$ cat config.mk
export PLATFORM = ihp-sg13g2
export DESIGN_NAME = fifo_drain_arbiter
export DESIGN_NICKNAME = d
export VERILOG_FILES = /design/src/rtl/fifo_drain_arbiter.sv
export SDC_FILE = /design/constraint.sdc
export NUM_CORES = 1
export LEC_CHECK = 0
export BUFFER_PORTS_ARGS = -buffer_cell sg13g2_buf_2
export CORE_MARGIN = 20
export CORE_UTILIZATION = 40
export DETAILED_ROUTE_END_ITERATION = 10
export SYNTH_ARGS = -nofsm -noshare
export SYNTH_HDL_FRONTEND = slang
export SYNTH_SLANG_ARGS = --single-unit
$ cat constraint.sdc
create_clock -name clk -period 3.6 [get_ports clk]
set_input_delay 0.72 -clock clk [delete_from_list [all_inputs] [get_ports clk]]
set_output_delay 0.72 -clock clk [all_outputs]
set_load 0.02 [all_outputs]
$ cat src/rtl/fifo_drain_arbiter.sv
// Drains NUM_FIFOS first-word-fall-through FIFOs round-robin, up to MAX_BURST reads per turn, into one output register.
// One cycle from read strobe to out_valid; a stalled output (out_valid && !out_ready) blocks all reads and holds data.
module fifo_drain_arbiter #(
  parameter int DATA_WIDTH = 8,
  parameter int NUM_FIFOS  = 4,
  parameter int MAX_BURST  = 4,
  localparam int SRC_W     = (NUM_FIFOS > 1) ? $clog2(NUM_FIFOS) : 1
) (
  input  logic                            clk,
  input  logic                            rst_n,
  input  logic [NUM_FIFOS-1:0]            fifo_empty,
  input  logic [NUM_FIFOS*DATA_WIDTH-1:0] fifo_dout,
  output logic [NUM_FIFOS-1:0]            fifo_rd_en,
  input  logic [NUM_FIFOS-1:0]            ch_en,
  output logic                            out_valid,
  input  logic                            out_ready,
  output logic [DATA_WIDTH-1:0]           out_data,
  output logic [SRC_W-1:0]                out_src,
  output logic                            busy
);

  localparam int BC_W = $clog2(MAX_BURST + 1);
  localparam logic [SRC_W:0]  NF = (SRC_W + 1)'(NUM_FIFOS);
  localparam logic [BC_W-1:0] MB = BC_W'(MAX_BURST);

  typedef enum logic {
    IDLE  = 1'b0,
    BURST = 1'b1
  } state_t;

  state_t                state_q;
  logic [SRC_W-1:0]      cur_q;
  logic [SRC_W-1:0]      last_grant_q;
  logic [BC_W-1:0]       burst_cnt_q;
  logic                  out_valid_q;
  logic [DATA_WIDTH-1:0] out_data_q;
  logic [SRC_W-1:0]      out_src_q;

  logic [NUM_FIFOS-1:0]  eligible;
  logic                  load;
  logic [SRC_W-1:0]      base;
  logic [SRC_W:0]        cand;
  logic [SRC_W-1:0]      sel;
  logic                  sel_vld;
  logic                  sel_cont;
  logic                  rd_fire;
  logic [DATA_WIDTH-1:0] dout_arr [NUM_FIFOS];

  for (genvar g = 0; g < NUM_FIFOS; g++) begin : g_slice
    assign dout_arr[g] = fifo_dout[g*DATA_WIDTH +: DATA_WIDTH];
  end

  assign eligible = ~fifo_empty & ch_en;
  assign load     = !out_valid_q || out_ready;

  // Both IDLE and a burst switch scan base+1 .. base+NUM_FIFOS, so the base channel itself is tried last.
  always_comb begin
    sel      = '0;
    sel_vld  = 1'b0;
    sel_cont = 1'b0;
    cand     = '0;
    base     = (state_q == BURST) ? cur_q : last_grant_q;
    if (state_q == BURST && eligible[cur_q] && burst_cnt_q < MB) begin
      sel      = cur_q;
      sel_vld  = 1'b1;
      sel_cont = 1'b1;
    end else begin
      for (int k = 1; k <= NUM_FIFOS; k++) begin
        cand = {1'b0, base} + (SRC_W + 1)'(k);
        if (cand >= NF) cand = cand - NF;
        if (!sel_vld && eligible[cand[SRC_W-1:0]]) begin
          sel     = cand[SRC_W-1:0];
          sel_vld = 1'b1;
        end
      end
    end
  end

  assign rd_fire    = load && sel_vld;
  assign fifo_rd_en = (rst_n && rd_fire) ? (NUM_FIFOS'(1) << sel) : '0;

  always_ff @(posedge clk or negedge rst_n) begin
    if (!rst_n) begin
      state_q      <= IDLE;
      cur_q        <= '0;
      last_grant_q <= SRC_W'(NUM_FIFOS - 1);
      burst_cnt_q  <= '0;
      out_valid_q  <= 1'b0;
      out_data_q   <= '0;
      out_src_q    <= '0;
    end else begin
      if (rd_fire) begin
        state_q     <= BURST;
        cur_q       <= sel;
        burst_cnt_q <= sel_cont ? burst_cnt_q + BC_W'(1) : BC_W'(1);
        out_valid_q <= 1'b1;
        out_data_q  <= dout_arr[sel];
        out_src_q   <= sel;
      end else begin
        // Nothing left to serve: remember where the round-robin stopped.
        if (state_q == BURST && load) begin
          state_q      <= IDLE;
          last_grant_q <= cur_q;
          burst_cnt_q  <= '0;
        end
        if (out_valid_q && out_ready) out_valid_q <= 1'b0;
      end
    end
  end

  assign out_valid = out_valid_q;
  assign out_data  = out_data_q;
  assign out_src   = out_src_q;
  assign busy      = (state_q == BURST);

endmodule

==> results of run 1 <==
## logic make-up after synthesis
group,Yosys count,synth area share [%]
AND/OR/NAND/NOR,102,34.52
AO/OA/AOI/OAI,50,20.82
buffers and inverters,26,7.401
flip-flops,17,30.06
multiplexers,11,7.204
## final timing paths
path / startpoint / endpoint
min reg2reg: out_src[0] / last_grant_q[0]
max in group asynchronous: rst_n / burst_cnt_q[1]
max reg2reg: out_src[0] / out_data[6]
max: fifo_empty[1] / fifo_rd_en[1]
min: out_src[0] / last_grant_q[0]
min in group asynchronous: rst_n / last_grant_q[0]
## area by class of cell
class | count | share of cell area (%)
clock buffer | 5 | 2.145
sequential | 17 | 24.61
timing repair buffer | 74 | 18.98
inverter | 16 | 2.574
multi-input combinational | 163 | 51.21
clock inverter | 3 | 0.4826
## layer usage
layer,wire [um],global-route usage [%]
Metal2,3369,14.15
Metal3,3155,10.37
Metal4,85,0
Metal5,0,0
## placed cells by master, fill, tap and decap left out, drive strengths merged, types with 5 or more instances in the layout
| cell type | n |
|---|---|
| and2 | 9 |
| dfrbpq | 17 |
| mux2 | 11 |
| nand2 | 18 |
| a221oi | 15 |
| a21o | 5 |
| buf | 79 |
| nor2 | 18 |
| nor2b | 16 |
| a22oi | 7 |
| nor3 | 5 |
| inv | 19 |
| nand2b | 11 |
| a21oi | 13 |
| nand4 | 5 |
| o21ai | 10 |
## flip-flops by register name, summed over array words and instances, names as in the netlist
signal,flops
out_data,8
burst_cnt_q,3
last_grant_q,2
out_src,2
busy,1
out_valid,1
## worst register-to-register path, delay by kind of cell (launching register included)
family / cells / stage delay, ns
flops: 1 / 0.19
compound gates: 5 / 0.68
buf+inv: 4 / 0.66
mux: 1 / 0.20
simple gates: 1 / 0.16
## power groups by stage
stage          sequential, W  combinational (W)  clock [W]
2_1_floorplan       0.000419           0.000330          0
3_3_place_gp        0.000394           0.000480          0
3_5_place_dp        0.000393           0.000480          0
4_1_cts             0.000391           0.000482   0.000102
5_1_grt             0.000398           0.000528   0.000109
6_report            0.000390           0.000481   0.000101
## stage by stage
step	utilization (%)	hold slack (ns)	total power, W
after floorplan	-	0.2749	0.0007489
after global placement	49.99	0.2739	0.0008740
after detailed placement	49.99	0.2792	0.0008737
after CTS	51.33	0.2866	0.0009751
after global routing	51.33	0.3097	0.001035
final	51.33	0.2845	0.0009713
==> impl_metrics.ini, run 1 <==
[outcome]
status = completed

[detailed_routing]
antenna_left = 0
vias_per_cell = 6.018
vias = 1673
drtIter0Drc = 72
routed_wl_um = 6610
first_pass_iters = 4
wl_per_cell_um = 23.78
drc_errors = 0

[logic_synthesis]
yosysTopAreaCellShare_pct = 30.06
syn_inst = 206
synth_warnings = 1
syn_nets = 249
synth.distinct_cells = 30
synth_flop_cell = dfrbpq_1
synthTopCellsByCount = nand2_1, nor2_1, dfrbpq_1
synth-seq-cells = 17
avgSynthCellArea_um2 = 13.45
yosys.area.top_type = dfrbpq_1
synth_area_um2 = 2771
yosysSeqAreaShare_pct = 30.06
synth_area_leaders = dfrbpq_1, a221oi_1, mux2_1

[layout]
regArea_um2 = 832.8
fin_area_um2 = 3384
multi_input_area_um2 = 1733
nNetsFinal = 320
nFillCells = 414
area_delta_synth_final_pct = 22.14
fin_cells = 278
drive_gt1_share_pct = 25.18
diodes = 0

[sta]
worstMarginPinSlew_ns = 0.4426
final-setup-viol-count = 0
setup_ws_ns = 0.7688
clock_skew_ns = 0.005815
max_freq_mhz = 353.2
drv_fanout = 0
slew_headroom_pct = 82.35
rsz0062_at_grt = false
final_max_slew_viol_count = 0
finalSetupTns_ns = 0
fin_crit_ns = 2.831
min_period_over_period_pct = 78.64
finalHoldViolations = 0

[worst_setup_path]
worstPathMaxFanout = 7
r2r_setup_slack_ns = 1.57
cp_top_family = compound AO/OA/AOI/OAI gates
rr_worst_depth = 11
path_cells = buf_2 > nand2b_1 > a21oi_1 > a221oi_1 > buf_1 > a21o_1 > a21oi_2 > buf_1 > and4_1 > buf_2
worst-path-buf-inv = 4
critPathCaptureType = primary output
crit_required_ns = 2.88
cp.arrival_ns = 2.11
cp_num_cells = 10
path_class = input port to primary output
startpoint_type = input port
crit_path_top_delay_cell = and4_1
critPathMaxStageDelay_ns = 0.18

[pwr]
p_leak_nw = 214.0
seqPwrFrac_pct = 40.1
power_frac_comb_pct = 49.5
switching_share_pct = 35.84
clkPwrFrac_pct = 10.4
p_per_area_nw_per_um2 = 287.1
ir_drop_uv = 2283
switchingPower_w = 0.0003481
internal_power_w = 0.0006230

[placement]
place.gp.congestion = 0.5308
pre_cts_ws_ns = 0.7898
post-place-cells = 270
port_buffers = 58
hpwl_um = 5536
postPlaceCellArea_um2 = 3295

[clock_tree]
cts_tree = done
ctsResizeCount = 0
htreeDepth = 2
clock_latency_ns = 0.19
cts_made_buffers = 5
cts_sinks = 17
cts_root_buf = buf_4
cts_setup_buffers = 0
clockBufferDepth = 2
cts_hold_buf = 0
path_clk_slew_ns = 0.04

[hold_path]
hold_depth = 1
hold_class = flip-flop to flip-flop

[die]
num_tap_cells = 0
row_count = 21
fp.dieH_um = 123.2
initial_core_util_pct = 42.03
fp.dieW_um = 123.2
die-area_um2 = 15180
core_area_um2 = 6592
io_pins = 59

[global_route]
grt_pass1_vias = 1794
grt_antenna_before_repair = 0
grt_max_degree = 9
grt_pass1_wl_um = 10560
grt_usage_pct = 6.024
overflow = 0

[run]
maxCapViolCount = 0
No activity file was read; power rests on OpenSTA's default activity.
==> run 2: changes to the inputs <==
--- a/config.mk
+++ b/config.mk
@@ -5,10 +5,12 @@
 export SDC_FILE = /design/constraint.sdc
 export NUM_CORES = 1
 export LEC_CHECK = 0
+export ABC_AREA = 1
 export BUFFER_PORTS_ARGS = -buffer_cell sg13g2_buf_2
 export CORE_MARGIN = 20
 export CORE_UTILIZATION = 40
 export DETAILED_ROUTE_END_ITERATION = 10
+export PLACE_DENSITY = 0.66
 export SYNTH_ARGS = -nofsm -noshare
 export SYNTH_HDL_FRONTEND = slang
 export SYNTH_SLANG_ARGS = --single-unit
==> constraint.sdc (replaced) <==
create_clock -name clk -period 2.88 [get_ports clk]
set_input_delay 0.576 -clock clk [delete_from_list [all_inputs] [get_ports clk]]
set_output_delay 0.576 -clock clk [all_outputs]
set_load 0.02 [all_outputs]
==> run 2 against run 1 <==
Wire length decreased by 3.5%. Sequential share of layout area increased by 1.2 points. Clock skew decreased by 0.0018 ns. Hold slack improved by 0.014 ns. Core utilization increased by 2.1 points. Via count decreased by 5.4%. Cell area decreased by 4.8%. Critical path type unchanged. Largest cell class unchanged. Worst setup slack got worse by 0.32 ns. Global-route usage increased by 0.33 points.
==> impl_metrics.ini, run 2 <==
[detailed_routing]
wl_per_cell_um = 21.55
routed_wl_um = 6378
drc_errors = 0
drtIter0Drc = 64
vias = 1582
first_pass_iters = 4
antenna_left = 0
vias_per_cell = 5.345

[placement]
port_buffers = 58
post-place-cells = 288
hpwl_um = 5355
place.gp.congestion = 0.5958

[logic_synthesis]
synthTopCellsByCount = nand2_1, nand3_1, nor2_1
synth.most_common_cell = nand2_1
synth_area_um2 = 2578
synth_area_leaders = dfrbpq_1, nand2_1, nand3_1
yosys.area.top_type = dfrbpq_1
yosysTopAreaCellShare_pct = 32.30
avgSynthCellArea_um2 = 11.51
synth-seq-cells = 17
yosysSeqAreaShare_pct = 32.30
syn_inst = 224
synth_warnings = 1
syn_nets = 267
synth.distinct_cells = 22
synth_flop_cell = dfrbpq_1

[hold_path]
hold_depth = 2
hold_class = flip-flop to flip-flop
hold_end = burst_cnt_q[2]
hold_start = burst_cnt_q[2]

[global_route]
grt_usage_pct = 6.358
grt_pass1_wl_um = 10160
overflow = 0
grt_max_degree = 9
grt_antenna_before_repair = 0
grt_pass1_vias = 1667

[worst_setup_path]
reg2reg_to = out_data[1]
startpoint_type = input port
cp.arrival_ns = 1.85
critPathMaxStageDelay_ns = 0.20
worstPathMaxFanout = 8
rr_worst_depth = 16
path_class = input port to primary output
r2r-start = busy
r2r_setup_slack_ns = 0.94
crit_required_ns = 2.30
crit_path_top_delay_cell = nor2b_1
critPathCaptureType = primary output
path_cells = buf_2 > inv_1 > nand2_1 > inv_1 > nand2_1 > nand3_1 > nand2_1 > nor2b_1 > a21oi_1 > nand3_1 > nand2_2 > nor2_2 > inv_1 > nor2_1 > buf_2

[die]
io_pins = 59
core_area_um2 = 6024
num_tap_cells = 0
row_count = 20
fp.dieW_um = 120.3
initial_core_util_pct = 42.80
die-area_um2 = 14470
fp.dieH_um = 120.3

[layout]
drive_gt1_share_pct = 29.73
fin_cells = 296
fin_util_pct = 53.46
diodes = 0
largest_reg_flops = 8
final_common_cell = buf_2
layout_common_cells = buf_2, nand2_1, nand3_1
area_delta_synth_final_pct = 24.91
nNetsFinal = 338

[sta]
rsz0062_at_grt = false
finalHoldViolations = 0
slew_headroom_pct = 90.23
clock_skew_ns = 0.004030
finalSetupTns_ns = 0
min_period_over_period_pct = 84.33
drv_fanout = 0
max_freq_mhz = 411.7
fin_crit_ns = 2.429
final-setup-viol-count = 0
final_max_slew_viol_count = 0
worstMarginPinSlew_ns = 0.2450

[clock_tree]
clock_latency_ns = 0.19
cts_root_buf = buf_4
cts_tree = done
cts_hold_buf = 0
ctsResizeCount = 0
clockBufferDepth = 2
cts_made_buffers = 5
cts_sinks = 17
path_clk_slew_ns = 0.04
htreeDepth = 2
cts_setup_buffers = 0

[run]
maxCapViolCount = 0

[outcome]
status = completed
[run 2: how the worst max path moves through the flow]
stage | startpoint | to | slack, ns
after global placement | fifo_empty[3] | fifo_rd_en[2] | 0.48
after global routing | busy | fifo_rd_en[2] | 0.25
after CTS | fifo_empty[3] | fifo_rd_en[2] | 0.45
after detailed placement | fifo_empty[3] | fifo_rd_en[2] | 0.46
after floorplan | ch_en[0] | fifo_rd_en[2] | 0.73
final | fifo_empty[3] | fifo_rd_en[2] | 0.45
[run 2: metrics by stage]
stage | setup WS, ns | hold WS (ns) | cell area [um2]
2_1_floorplan | 0.7341 | 0.2779 | 2578
3_3_place_gp | 0.4806 | 0.2944 | 3132
3_5_place_dp | 0.4557 | 0.2927 | 3132
4_1_cts | 0.4528 | 0.3054 | 3221
5_1_grt | 0.2451 | 0.3210 | 3221
6_report | 0.4512 | 0.2990 | 3221
[run 2: final cells by class]
| class | instances | area, um2 |
|---|---|---|
| clock buffers | 5 | 72.58 |
| multi-input cells | 184 | 1588 |
| inverters | 18 | 105.2 |
| flip-flops and latches | 17 | 832.8 |
| repair buffers | 69 | 606.0 |
| fillers | 388 | 2803 |
| clock inverters | 3 | 16.33 |
[run 2: per-layer routing]
layer	track usage [%]	up-vias	wire, um
Metal1	-	870	-
Metal2	14.79	692	3158
Metal3	11.07	20	3152
Metal4	0	0	68
Metal5	0	-	0
[run 2: critical path: cells and delay by family]
family,cells,cell delay [ns]
simple gates,9,0.84
compound gates,1,0.09
buf+inv,5,0.34
[run 2: logic make-up after synthesis]
group           count (synthesis)  synth area share [%]
compound gates                 20                 7.178
xor+xnor                        2                 1.126
buf+inv                        23                 6.122
flops                          17                 32.30
simple gates                  162                 53.27
Power of run 2 is left out: the tool's default activity adds up to more than one toggle a clock period on the data nets, which glitch-free logic cannot reach.
==> run 3: changes to the inputs <==
--- a/config.mk
+++ b/config.mk
@@ -5,12 +5,11 @@
 export SDC_FILE = /design/constraint.sdc
 export NUM_CORES = 1
 export LEC_CHECK = 0
-export ABC_AREA = 1
+export ABC_AREA = 0
 export BUFFER_PORTS_ARGS = -buffer_cell sg13g2_buf_2
 export CORE_MARGIN = 20
 export CORE_UTILIZATION = 40
 export DETAILED_ROUTE_END_ITERATION = 10
-export PLACE_DENSITY = 0.66
 export SYNTH_ARGS = -nofsm -noshare
 export SYNTH_HDL_FRONTEND = slang
 export SYNTH_SLANG_ARGS = --single-unit
==> constraint.sdc (replaced) <==
create_clock -name clk -period 2.3 [get_ports clk]
set_input_delay 0.46 -clock clk [delete_from_list [all_inputs] [get_ports clk]]
set_output_delay 0.46 -clock clk [all_outputs]
set_load 0.02 [all_outputs]
==> run 3 against run 2 <==
Worst setup slack got worse by 0.29 ns. Sequential cell count is the same. Final cell count fell by 3.7%. Highest routed layer unchanged. Sequential share of layout area shrank 1.6 points. Cell area increased by 6.6%. Largest cell class unchanged. Core utilization down 1.4 points. Hold slack better by 0.015 ns.
==> impl_metrics.ini, run 3 (synthesis results as in run 1) <==
[worst_setup_path]
r2r-start = busy
worstPathMaxFanout = 7
r2r_setup_slack_ns = 0.49
reg2reg_to = out_data[2]
startpoint_type = input port
crit_required_ns = 1.84
rr_worst_depth = 9
cp.arrival_ns = 1.68
startpoint = fifo_empty[1]
path_class = input port to primary output
critPathCaptureType = primary output

[pwr]
p_per_area_nw_per_um2 = 448.5
ir_drop_uv = 6476
p_leak_nw = 209.7

[sta]
drv_fanout = 0
fin_crit_ns = 2.136
final_max_slew_viol_count = 0
max_freq_mhz = 468.3
finalSetupTns_ns = 0
final-setup-viol-count = 0
finalHoldViolations = 0
clock_skew_ns = 0.002783
worstMarginPinSlew_ns = 0.2729
rsz0062_at_grt = false
slew_headroom_pct = 89.12
min_period_over_period_pct = 92.85

[detailed_routing]
vias = 1731
first_pass_iters = 4
drtIter0Drc = 92
dr_wl_metal4_um = 129
wl_per_cell_um = 23.74
drc_errors = 0
vias_per_cell = 6.074
dr_wl_metal3_um = 3180
antenna_left = 0
routed_wl_um = 6766
wl_metal2_um = 3455

[clock_tree]
cts_root_buf = buf_4
ctsResizeCount = 0
cts_made_buffers = 5
cts_sinks = 17
htreeDepth = 2
clockBufferDepth = 2
cts_hold_buf = 0
clock_latency_ns = 0.18
cts_tree = done
cts_setup_buffers = 0
path_clk_slew_ns = 0.04

[die]
initial_core_util_pct = 42.03
row_count = 21
fp.dieW_um = 123.2
die-area_um2 = 15180
io_pins = 59
core_area_um2 = 6592
num_tap_cells = 0
fp.dieH_um = 123.2

[placement]
port_buffers = 58
postPlaceCellArea_um2 = 3346
place.gp.congestion = 0.5271
hpwl_um = 5719

[outcome]
status = completed

[run]
maxCapViolCount = 0

[layout]
fin_area_um2 = 3435
layout_common_cells = buf_2, buf_1, inv_1
area_delta_synth_final_pct = 23.97
diodes = 0
nNetsFinal = 327
largest_reg_flops = 8
final_common_cell = buf_2
drive_gt1_share_pct = 24.56
nFillCells = 412

[global_route]
grt_pass1_vias = 1808
grt_usage_pct = 6.321
grt_max_degree = 9
grt_antenna_before_repair = 0
grt_pass1_wl_um = 10970
overflow = 0

[hold_path]
hold_depth = 2
hold_start = burst_cnt_q[1]
hold_end = burst_cnt_q[1]
hold_class = flip-flop to flip-flop
-- run 3: changes by cell type in the layout (fill, tap and decap cells not counted), sizes merged, moves of 4 or more --
cell,change
a221oi,+15
nor2,-17
a22oi,+7
a21o,+4
buf,+12
nor2b,-5
nand2,-48
mux2,+11
and4,+4
nor4,+4
nand2b,+8
nand3,-29
and2,+9
-- run 3: metal layers --
layer | global-route usage (%) | part of all wire, %
Metal2 | 15.16 | 51
Metal5 | 0 | 0
Metal4 | 0 | 1.9
Metal3 | 10.64 | 47
-- run 3: final cells by class --
cell class	count	area (um2)	share of cell area [%]
multi-input combinational	163	1733	50.45
sequential	17	832.8	24.25
timing repair buffer	81	693.1	20.18
inverter	16	87.09	2.536
clock buffer	5	72.58	2.113
clock inverter	3	16.33	0.4754
-- run 3: worst max-delay path by stage --
stage,to,slack (ns)
2_1_floorplan,fifo_rd_en[3],0.28
3_3_place_gp,fifo_rd_en[0],0.22
3_5_place_dp,fifo_rd_en[0],0.17
4_1_cts,fifo_rd_en[0],0.16
5_1_grt,fifo_rd_en[0],0.007
6_report,fifo_rd_en[0],0.16
-- run 3: power by group --
group	switching [W]	internal [W]	total, W
Clock	0.0000691	0.0000836	0.000153
Sequential	0.0000571	0.000561	0.000618
Combinational	0.000427	0.000343	0.000770
-- run 3: stage by stage --
stage	total power, W	hold slack, ns	worst slack (ns)	instances	util (%)
3_5_place_dp	0.001391	0.3083	0.1684	277	50.76
3_3_place_gp	0.001389	0.3031	0.2176	277	50.76
4_1_cts	0.001549	0.3194	0.1649	285	52.11
5_1_grt	0.001648	0.3359	0.006666	285	52.11
6_report	0.001540	0.3144	0.1644	285	52.11
2_1_floorplan	0.001172	0.2749	0.2783	206	-
-- run 3: worst max-delay path, cell delays in order --
cell      delay, ns
buf_2          0.06
nand2b_1       0.17
a22oi_1        0.18
a221oi_1       0.12
a21o_1         0.16
a21oi_2        0.14
buf_1          0.16
nor2b_1        0.12
buf_2          0.11
